===== src/rtl/comparator_4bit_bf.sv =====
// Registered E/G/L magnitude comparator built from an MSB-first cascade of per-bit xnor cells.
// SIGNED_CMP flips the MSB decision so two's-complement operands order correctly.

module comparator_4bit_bf_cell (
    input  logic a,
    input  logic b,
    input  logic hi_eq,
    input  logic swap,
    output logic x,
    output logic g,
    output logic l
);
    assign x = ~(a ^ b);
    // A bit decides the result only when every more-significant bit matched.
    assign g = hi_eq & (swap ? (~a & b) : (a & ~b));
    assign l = hi_eq & (swap ? (a & ~b) : (~a & b));
endmodule

module comparator_4bit_bf #(
    parameter int WIDTH      = 4,
    parameter bit SIGNED_CMP = 1'b0
) (
    input  logic             clk,
    input  logic             rst_n,
    input  logic             in_valid,
    input  logic [WIDTH-1:0] A,
    input  logic [WIDTH-1:0] B,
    output logic             out_valid,
    output logic             E,
    output logic             G,
    output logic             L
);
    localparam int STAGES = 1;

    logic [WIDTH-1:0] x;
    logic [WIDTH-1:0] g_t;
    logic [WIDTH-1:0] l_t;
    logic [WIDTH-1:0] hi_eq;
    logic             eq, gt, lt;
    logic [STAGES:1]  vld_pipe;

    genvar i;
    generate
        for (i = 0; i < WIDTH; i++) begin : g_bit
            if (i == WIDTH - 1) begin : g_msb
                assign hi_eq[i] = 1'b1;
            end else begin : g_low
                assign hi_eq[i] = hi_eq[i+1] & x[i+1];
            end

            comparator_4bit_bf_cell u_cell (
                .a     (A[i]),
                .b     (B[i]),
                .hi_eq (hi_eq[i]),
                .swap  (SIGNED_CMP && (i == WIDTH - 1)),
                .x     (x[i]),
                .g     (g_t[i]),
                .l     (l_t[i])
            );
        end
    endgenerate

    assign eq = &x;
    assign gt = |g_t;
    assign lt = |l_t;

    always_ff @(posedge clk or negedge rst_n) begin
        if (!rst_n) begin
            vld_pipe <= '0;
            E        <= 1'b0;
            G        <= 1'b0;
            L        <= 1'b0;
        end else begin
            vld_pipe[1] <= in_valid;
            // Flags hold the last captured pair; only out_valid tracks idle cycles.
            if (in_valid) begin
                E <= eq;
                G <= gt;
                L <= lt;
            end
        end
    end

    assign out_valid = vld_pipe[STAGES];

endmodule


===== config.mk =====
export PLATFORM = ihp-sg13g2
export DESIGN_NAME = comparator_4bit_bf
export DESIGN_NICKNAME = d
export VERILOG_FILES = /design/src/rtl/comparator_4bit_bf.sv
export SDC_FILE = /design/constraint.sdc
export NUM_CORES = 1
export LEC_CHECK = 0
export ABC_AREA = 1
export BUFFER_PORTS_ARGS = -buffer_cell sg13g2_buf_2
export CAP_MARGIN = 25
export CELL_PAD_IN_SITES_DETAIL_PLACEMENT = 0
export CELL_PAD_IN_SITES_GLOBAL_PLACEMENT = 1
export CORE_AREA = 24 24 87 90
export CTS_BUF_LIST = sg13g2_buf_8
export CTS_CLUSTER_SIZE = 8
export DETAILED_ROUTE_END_ITERATION = 7
export DIE_AREA = 0 0 111 114
export PLACE_DENSITY = 0.5
export RECOVER_POWER = 100
export SYNTH_ARGS = -nofsm -noshare
export SYNTH_HDL_FRONTEND = slang
export SYNTH_HIERARCHICAL = 1
export SYNTH_SLANG_ARGS = --single-unit

===== constraint.sdc =====
create_clock -name clk -period 1.9 [get_ports clk]
set_input_delay 0.38 -clock clk [delete_from_list [all_inputs] [get_ports clk]]
set_output_delay 0.38 -clock clk [all_outputs]
set_load 0.05 [all_outputs]

[Word-level counts from Yosys, hierarchy flattened]
Index checks and enable logic that the tools add are counted.
Word-level totals
  register bits: 4
  bits of input ports: 11
  output and inout bits: 4
  word-level logic and storage cells: 39
Cells by class
  bitwise logic cells: 32
  reduce and logical (&&, ||, !) cells: 3
Operators with widths (number)
  bitwise AND 1 bit: 16
  inverter 1 bit: 12
  OR reduction 4 bit: 2
  AND reduction 4 bit: 1
  XOR 1 bit: 4

[Longest topological paths before layout]
Gate-level depths: netlist (run 1).
  depth after elaboration: 6
  gate-level depth with buffers: 11
  depth with buffers taken out: 11

[By module]
Netlist (run 1), hierarchy kept.
By module, submodules not included
  comparator_4bit_bf_cell: instances 4, cells each 14, area each 119.8 um^2, seq. area each 0.0 um^2
  comparator_4bit_bf: instances 1, cells each 26, area each 372.0 um^2, seq. area each 196.0 um^2

[Worst setup path after synthesis (run 1)]
No wires, ideal clock.
  path kind: input to register
  start point: in A[3]
  end point: reg G
  setup time: 0.118 ns
  arrival time: 0.925 ns
  data required time: 1.782 ns
  slack: 0.858 ns
  stages on the path: 11
  buffers on the path: 0
  cells stage by stage: inv_2 -> nand2_2 -> and2_1 -> nand2_2 -> nor2b_2 -> nand2_1 -> nor2b_1 -> nor2_1 -> nand2_1 -> nand2_1 -> nand2_1
Between the ends
  word-level cells in the longest chain between the ends: 6
  elaborated cells on any way between the ends: 9
  those cells by class: bitwise (8); reduce/logical (1)
RTL lines
  start: declaration: line 26  | input logic [WIDTH-1:0] A,
  XOR 1 bit: line 13  | assign x = ~(a ^ b);
  inverter 1 bit: line 13
  named net hi_eq[2]: line 38  | logic [WIDTH-1:0] hi_eq;
  bitwise AND 1 bit (2 in a row): line 48  | assign hi_eq[i] = hi_eq[i+1] & x[i+1];
  named net hi_eq[0]: line 38
  bitwise AND 1 bit: line 15  | assign g = hi_eq & (swap ? (~a & b) : (a & ~b));
  named net g_t[0]: line 36  | logic [WIDTH-1:0] g_t;
  OR reduction 4 bit: line 64  | assign gt = |g_t;
  end signal: assignment: line 78  | G <= gt;
  end: declaration: line 30  | output logic G,
The timed path passes the listed nets, and every way through them passes these cells.
A chain may end at the register's enable or synchronous reset.

[Worst setup path after layout (run 1)]
Ends and elaborated chain as after synthesis.

==> flow_metrics.env, run 1 <==
export IMPL_status="finished clean"
export IMPL_dr_wl_metal3_um=699
export IMPL_relSlewSlack=0.9087
export IMPL_slowest_stage="nor2b_1"
export IMPL_row_count=16
export IMPL_critical_path_startpoint="A[3]"
export IMPL_tritoncts="done"
export IMPL_grt_pass1_wl_um=2527
export IMPL_worstHoldStart="G$_DFFE_PN0P_"
export IMPL_crit_required_ps=1900
export IMPL_cts_root_buffer="buf_8"
export IMPL_drive_above_1_share=0.2883
export IMPL_cp_num_buf_inv=2
export IMPL_cp_endpoint="G$_DFFE_PN0P_"
export IMPL_clock_fmax_ghz=0.8264
export IMPL_yosys_warnings=7
export IMPL_ctsHoldBuffers=0
export IMPL_postRouteAntennaNets=0
export IMPL_ys_types=13
export IMPL_ys_top_cells_by_area="nand2_1, dfrbpq_1, nand2_2"
export IMPL_reg2reg_from="E$_DFFE_PN0P_"
export IMPL_dp_hpwl_um=1364
export IMPL_synth_avg_cell_area_sq_um=10.38
export IMPL_path_cells="buf_2 -> inv_2 -> nand2_1 -> and2_1 -> nand2_1 -> nor2b_1 -> nand2_1 -> nor2b_1 -> nor2_1 -> nand2_1 -> nand2_1 -> nand2_1"
export IMPL_rsz0062_at_grt="no"
export IMPL_stdcell_count=111
export IMPL_cts_setup_buffers=0
export IMPL_most_common_layout_cells="nand2_1, nand2_2, tielo"
export IMPL_hold_viol=0
export IMPL_post_route_period_util=0.6369
export IMPL_path_common_cell="nand2_1"
export IMPL_clock_latency_ps=120
export IMPL_grt_ovfl_total=0
export IMPL_syn_to_final_growth_pct=30.92
export IMPL_placed_cell_area_sq_um=1065
export IMPL_nets=124
export IMPL_io_pins=15
export IMPL_cts_buffers=3
export IMPL_ys_seq_area_frac=0.2303
export IMPL_metal2_length_um=799
export IMPL_setup_violations=0
export IMPL_clock_sinks=4
export IMPL_clock_skew_ps=0
export IMPL_dieWidth_um=111
export IMPL_cpPeakStageDelay_ps=150
export IMPL_tap_cells=0
export IMPL_ys_seq_elements=4
export IMPL_setup_slack_ps=689.9
export IMPL_ctsResizeCount=0
export IMPL_critPathKind="primary input to flop"
export IMPL_r2r_slack_ps=1510
export IMPL_hold_class="flop to flop"
export IMPL_n_antenna_cell=0
export IMPL_worst_slew_pin_slew_ps=229.0
export IMPL_yosys_area_top_type="nand2_1"
export IMPL_vias_per_cell=3.982
export IMPL_fillers=295
export IMPL_start_kind="primary input"
export IMPL_whs_ps=287.4
export IMPL_drv_fanout=0
export IMPL_grt_use_total=0.01841
export IMPL_fp_dieH_um=114
export IMPL_routedWlPerCell_um=13.50
export IMPL_cts_buffer_depth=2
export IMPL_wl_um=1498
export IMPL_port_buffers=14
export IMPL_first_pass_iters=2
export IMPL_path_depth=12
export IMPL_clkTransAtPathRegs_ps=20
export IMPL_core_area_sq_um=3803
export IMPL_leakagePower_nw=167.3
export IMPL_fin_area_sq_um=1114
export IMPL_drv_cap=0
export IMPL_drcViolationCount=0
export IMPL_worstPathArrival_ps=1210
export IMPL_cp_top_family="simple AND/OR/NAND/NOR gates"
export IMPL_dpl_cell_count=108
export IMPL_num_vias=442
export IMPL_setup_tns_ps=0
export IMPL_antenna_found_initial=0
export IMPL_synth_cells=82
export IMPL_start_util=0.2238
export IMPL_peakVddDrop_uv=1162
export IMPL_grt_pass1_vias=472
export IMPL_pre_cts_slack_ps=649.8
export IMPL_synthDominantCellAreaShare=0.2559
export IMPL_reg2regPathDepth=2
export IMPL_worst_setup_path_end_kind="flop"
export IMPL_path_max_fanout=3
export IMPL_place_gp_congestion=0.5091
export IMPL_die_area_sq_um=12650
export IMPL_drv_slew=0
export IMPL_grt_max_degree=6
export IMPL_h_tree_depth=1
export IMPL_drtIter0Drc=6
export IMPL_wl_metal4_um=0
export IMPL_rr_endpoint="E$_DFFE_PN0P_"
export IMPL_min_period_ps=1210
export IMPL_p_per_area_nw_per_um2=310.2
export IMPL_final_common_cell="nand2_1"
export IMPL_syn_area_sq_um=851.0
-- through the flow --
step / power (mW) / util
final: 0.3456 / 0.2929
after global routing: 0.3628 / 0.2929
after CTS: 0.3525 / 0.2987
after detailed placement: 0.2068 / 0.2801
after global placement: 0.2065 / 0.2801
after floorplan: 0.1819 / -
-- worst min-delay path: stages, from the launching register on --
cell and delay [ps]:
dfrbpq_1 170, nand2_1 40, nand2_1 40
-- power breakdown --
part           total, mW  switching [mW]  internal, mW
logic             0.0755          0.0461        0.0293
registers          0.126         0.00210         0.124
clock network      0.144          0.0289         0.115
total              0.346          0.0772         0.268
-- logic make-up (layout without fill, tap and decap cells) --
group	count (synthesis)	in the layout	synth area share
buffers and inverters	14	31	0.1237
AND/OR/NAND/NOR	62	62	0.6290
flip-flops	4	4	0.2303
other	2	14	0.01706
-- synth_stat cells --
library cell and n:
and2_1 4, dfrbpq_1 4, inv_1 6, inv_2 4
inv_4 4, nand2_1 30, nand2_2 14, nand2b_2 1
nor2_1 4, nor2b_1 8, nor2b_2 1, tiehi 1
tielo 1
-- worst min path at each step --
stage,to,slack (ps),depth (start not counted)
global placement,G$_DFFE_PN0P_,290,2
detailed placement,G$_DFFE_PN0P_,280,2
floorplan,out_valid$_DFF_PN0_,410,0
finish,G$_DFFE_PN0P_,290,2
global route,E$_DFFE_PN0P_,310,2
CTS,G$_DFFE_PN0P_,290,2
-- layer usage --
layer,GRT usage,up-vias,share of wire
Metal5,0,-,0
Metal4,0,0,0
Metal3,0.03183,0,0.47
Metal2,0.04319,163,0.53
Metal1,-,279,-
-- sequential cells by signal, summed over array words and instances, names as in the netlist --
register / count
E: 1
G: 1
L: 1
out_valid: 1
-- cell type report --
type,instances,area (sq um),share of cell area
Clock buffer,3,70.76,0.06352
Inverter,14,105.2,0.09446
Multi-Input combinational cell,62,524.4,0.4707
Sequential cell,4,196.0,0.1759
Tie cell,14,101.6,0.09121
Timing Repair Buffer,14,116.1,0.1042
Power figures use the tool's default switching activity.
==> run 2: changes to the inputs <==
ABC_AREA = 0   (was 1)
PLACE_DENSITY = 0.43   (was 0.5)
clock period = 1.2 ns   (was 1.9 ns; I/O delays follow)
==> flow_metrics.env, run 2 <==
export IMPL_fin_util=0.2562
export IMPL_worst_slew_pin_slew_ps=223.3
export IMPL_grt_ovfl_total=0
export IMPL_cts_buffers=3
export IMPL_place_gp_congestion=0.5063
export IMPL_synth_avg_cell_area_sq_um=13.11
export IMPL_grt_pass1_vias=375
export IMPL_worstHoldStart="in_valid"
export IMPL_ys_flop_type="dfrbpq_1"
export IMPL_grt_pass1_wl_um=2196
export IMPL_ys_seq_elements=4
export IMPL_status="finished clean"
export IMPL_drv_fanout=0
export IMPL_cts_buffer_depth=2
export IMPL_drive_above_1_share=0.1628
export IMPL_cts_setup_buffers=0
export IMPL_reg2reg_from="E$_DFFE_PN0P_"
export IMPL_drv_slew=0
export IMPL_core_area_sq_um=3803
export IMPL_drcViolationCount=0
export IMPL_power_uw=527.9
export IMPL_worstPathArrival_ps=940
export IMPL_yosys_area_top_type="dfrbpq_1"
export IMPL_multi_input_area_sq_um=440.9
export IMPL_peakVddDrop_uv=441.6
export IMPL_rr_endpoint="E$_DFFE_PN0P_"
export IMPL_die_area_sq_um=12650
export IMPL_io_pins=15
export IMPL_ys_types=14
export IMPL_synthTopCellsByCount="nor2b_1, a22oi_1, nor2_1"
export IMPL_cts_root_buffer="buf_8"
export IMPL_relSlewSlack=0.9109
export IMPL_antenna_found_initial=0
export IMPL_min_period_ps=944.0
export IMPL_crit_required_ps=1190
export IMPL_setup_tns_ps=0
export IMPL_most_common_layout_cells="tielo, nor2b_1, a22oi_1"
export IMPL_synth_cells=53
export IMPL_hold_depth=1
export IMPL_ctsHoldBuffers=0
export IMPL_hold_viol=0
export IMPL_h_tree_depth=1
export IMPL_port_buffers=14
export IMPL_yosys_cell_count_top_type="nor2b_1"
export IMPL_leakagePower_nw=176.5
export IMPL_drv_cap=0
export IMPL_syn_area_sq_um=694.9
export IMPL_dieWidth_um=111
export IMPL_clock_fmax_ghz=1.059
export IMPL_dp_hpwl_um=1239
export IMPL_ys_top_cells_by_area="dfrbpq_1, nor2b_1, a22oi_1"
export IMPL_setup_violations=0
export IMPL_register_area_sq_um=196.0
export IMPL_clock_latency_ps=120
export IMPL_ctsResizeCount=0
export IMPL_rsz0062_at_grt="no"
export IMPL_path_max_fanout=4
export IMPL_post_route_period_util=0.7867
export IMPL_clock_sinks=4
export IMPL_yosys_warnings=7
export IMPL_p_per_area_nw_per_um2=541.8
export IMPL_vias_per_cell=4.419
export IMPL_grt_max_degree=8
export IMPL_reg2regPathDepth=2
export IMPL_routedWlPerCell_um=15.97
export IMPL_n_antenna_cell=0
export IMPL_clock_skew_ps=0
export IMPL_worst_setup_path_end_kind="flop"
export IMPL_start_kind="primary input"
export IMPL_synthDominantCellAreaShare=0.2821
export IMPL_nets=99
export IMPL_drtIter0Drc=9
export IMPL_final_common_cell="tielo"
export IMPL_row_count=16
export IMPL_postRouteAntennaNets=0
export IMPL_syn_to_final_growth_pct=40.21
export IMPL_critPathKind="primary input to flop"
export IMPL_wl_um=1373
export IMPL_tap_cells=0
export IMPL_fp_dieH_um=114
export IMPL_pre_cts_slack_ps=181.2
export IMPL_clkTransAtPathRegs_ps=20
export IMPL_holdPathEnd="out_valid$_DFF_PN0_"
export IMPL_start_util=0.1827
export IMPL_hold_class="primary input to flop"
export IMPL_first_pass_iters=2
export IMPL_setup_slack_ps=256.0
export IMPL_num_vias=380
export IMPL_grt_use_total=0.01693
export IMPL_tritoncts="done"
export IMPL_ys_seq_area_frac=0.2821
export IMPL_fillers=289
export IMPL_r2r_slack_ps=740
==> run 2: cells by family after synthesis <==
group	count (synthesis)	share of synthesized area
flops	4	0.2821
xor+xnor	4	0.08359
buf+inv	4	0.03135
other cells	2	0.02090
simple gates	28	0.4127
compound gates	11	0.1694
==> run 2: worst max path at each step <==
| stage | start | slack [ps] | to | depth (start not counted) |
|---|---|---|---|---|
| floorplan | B[3] | 350 | L$_DFFE_PN0P_ | 5 |
| CTS | B[3] | 300 | L$_DFFE_PN0P_ | 6 |
| finish | B[3] | 260 | G$_DFFE_PN0P_ | 6 |
| global route | B[3] | 130 | G$_DFFE_PN0P_ | 6 |
| detailed placement | B[3] | 180 | L$_DFFE_PN0P_ | 6 |
| global placement | B[3] | 190 | L$_DFFE_PN0P_ | 6 |
==> run 2: final cells by class <==
cell class,count,share of cell area
Sequential cell,4,0.2011
Timing Repair Buffer,14,0.1173
Multi-Input combinational cell,43,0.4525
Tie cell,18,0.1341
Inverter,4,0.02235
Clock buffer,3,0.07263
==> run 2: through the flow <==
| step | instances | area, sq um | hold WS (ps) |
|---|---|---|---|
| 2_1_floorplan | 69 | 811.0 | 272.2 |
| 3_3_place_gp | 83 | 938.0 | 289.5 |
| 3_5_place_dp | 83 | 938.0 | 286.9 |
| 4_1_cts | 86 | 1009 | 253.6 |
| 5_1_grt | 86 | 974.3 | 302.3 |
| 6_report | 86 | 974.3 | 286.6 |
==> run 2: power by group <==
part	internal (mW)	switching [mW]
registers	0.193	0.00278
logic	0.0455	0.0583
clock network	0.183	0.0452
total	0.421	0.106
==> run 2: metal layers <==
layer	global-route usage	up-vias	share of wire	wire length [um]
Metal5	0	-	0	0
Metal4	0	0	0.0015	2
Metal3	0.02813	2	0.50	688
Metal2	0.04126	147	0.50	681
Metal1	-	231	-	-
==> run 2: critical path, stage by stage <==
cell and delay, ps:
buf_1 90, xnor2_1 150, and3_1 120, nor2b_1 80
nor4_1 170, a21oi_1 90
==> run 3: changes to the inputs <==
PLACE_DENSITY = 0.44   (was 0.43)
clock period = 0.8 ns   (was 1.2 ns; I/O delays follow)
==> flow_metrics.env, run 3 (synthesis results as in run 2) <==
export IMPL_grt_pass1_wl_um=2412
export IMPL_critPathKind="primary input to flop"
export IMPL_path_cells="buf_2 -> xnor2_1 -> and3_1 -> nor2b_2 -> nor4_2 -> a21oi_1"
export IMPL_rr_endpoint="E$_DFFE_PN0P_"
export IMPL_start_util=0.1827
export IMPL_tritoncts="done"
export IMPL_grt_pass1_vias=464
export IMPL_num_vias=410
export IMPL_path_max_fanout=3
export IMPL_cpPeakStageDelay_ps=110
export IMPL_syn_to_final_growth_pct=64.23
export IMPL_relSlewSlack=0.9097
export IMPL_reg2regPathDepth=2
export IMPL_tap_cells=0
export IMPL_cts_root_buffer="buf_8"
export IMPL_postRouteAntennaNets=0
export IMPL_pre_cts_slack_ps=-97.52
export IMPL_reg2reg_from="E$_DFFE_PN0P_"
export IMPL_h_tree_depth=1
export IMPL_status="finished clean"
export IMPL_clock_fmax_ghz=1.362
export IMPL_grt_use_total=0.01808
export IMPL_hold_viol=0
export IMPL_min_period_ps=734.1
export IMPL_start_kind="primary input"
export IMPL_final_common_cell="buf_1"
export IMPL_n_antenna_cell=0
export IMPL_crit_required_ps=790
export IMPL_most_common_layout_cells="buf_1, tielo, nor2b_1"
export IMPL_cts_setup_buffers=0
export IMPL_place_gp_congestion=0.5034
export IMPL_ctsHoldBuffers=0
export IMPL_power_uw=832.0
export IMPL_r2r_slack_ps=340
export IMPL_drtIter0Drc=10
export IMPL_drv_slew=0
export IMPL_drv_cap=0
export IMPL_cts_buffers=3
export IMPL_hold_class="primary input to flop"
export IMPL_fp_dieH_um=114
export IMPL_routedWlPerCell_um=14.97
export IMPL_first_pass_iters=3
export IMPL_clock_sinks=4
export IMPL_fin_util=0.3001
export IMPL_ctsResizeCount=0
export IMPL_cts_buffer_depth=2
export IMPL_slowest_stage="xnor2_1"
export IMPL_post_route_period_util=0.9177
export IMPL_peakVddDrop_uv=575.5
export IMPL_leakagePower_nw=170.5
export IMPL_row_count=16
export IMPL_io_pins=15
export IMPL_worst_slew_pin_slew_ps=226.3
export IMPL_worstPathArrival_ps=730
export IMPL_clkTransAtPathRegs_ps=20
export IMPL_worstHoldStart="in_valid"
export IMPL_clock_skew_ps=0
export IMPL_die_area_sq_um=12650
export IMPL_drcViolationCount=0
export IMPL_hold_depth=1
export IMPL_clock_latency_ps=120
export IMPL_grt_max_degree=8
export IMPL_port_buffers=14
export IMPL_grt_ovfl_total=0
export IMPL_drv_fanout=0
export IMPL_wl_um=1467
export IMPL_core_area_sq_um=3803
export IMPL_dieWidth_um=111
export IMPL_setup_violations=0
export IMPL_nets=111
export IMPL_p_per_area_nw_per_um2=729.0
export IMPL_worst_setup_path_end_kind="flop"
export IMPL_holdPathEnd="out_valid$_DFF_PN0_"
export IMPL_drive_above_1_share=0.2143
export IMPL_dp_hpwl_um=1313
export IMPL_rsz0062_at_grt="no"
export IMPL_antenna_found_initial=0
export IMPL_vias_per_cell=4.184
export IMPL_setup_slack_ps=65.88
## run 3: changes by cell type in the layout (fill, tap and decap cells not counted), sizes merged
cell / delta
buf: +12
## run 3: worst max-delay path, delay by kind of cell
| family | cells | cell delay [ps] |
|---|---|---|
| xor+xnor | 1 | 110 |
| buf+inv | 1 | 70 |
| compound gates | 1 | 80 |
| simple gates | 3 | 310 |
## run 3: power breakdown
part / total, mW / internal, mW / switching, mW
Sequential: 0.294 / 0.290 / 0.00432
Clock: 0.347 / 0.274 / 0.0729
Combinational: 0.191 / 0.0961 / 0.0945
## run 3: worst max-delay path by stage
stage	startpoint	end	slack (ps)	cells past startpoint
final	A[2]	G$_DFFE_PN0P_	70	6
after global routing	A[2]	L$_DFFE_PN0P_	5	6
after CTS	B[3]	L$_DFFE_PN0P_	30	6
after detailed placement	B[3]	L$_DFFE_PN0P_	-100	6
after global placement	A[3]	L$_DFFE_PN0P_	-90	6
after floorplan	B[3]	L$_DFFE_PN0P_	30	5
## run 3: area by class of cell
| class | instances | area, sq um |
|---|---|---|
| Fill cell | 271 | 2662 |
| Multi-Input combinational cell | 43 | 473.6 |
| Timing Repair Buffer | 26 | 248.6 |
| Sequential cell | 4 | 196.0 |
| Tie cell | 18 | 130.6 |
| Clock buffer | 3 | 70.76 |
| Inverter | 4 | 21.77 |
## run 3: layer usage
layer   global-route usage  up-vias  routed length [um]
Metal4                   0        0                   0
Metal2             0.04049      157                 748
Metal5                   0        -                   0
Metal3             0.03268        0                 718
Metal1                   -      253                   -
## run 3: metrics by stage
stage | hold slack (ps) | setup TNS (ps) | cell area, sq um | instances
after detailed placement | 287.9 | -173.8 | 1027 | 95
final | 213.3 | 0 | 1141 | 98
after CTS | 177.0 | 0 | 1098 | 98
after global routing | 219.3 | 0 | 1141 | 98
after global placement | 289.0 | -147.2 | 1027 | 95
after floorplan | 192.2 | 0 | 811.0 | 69
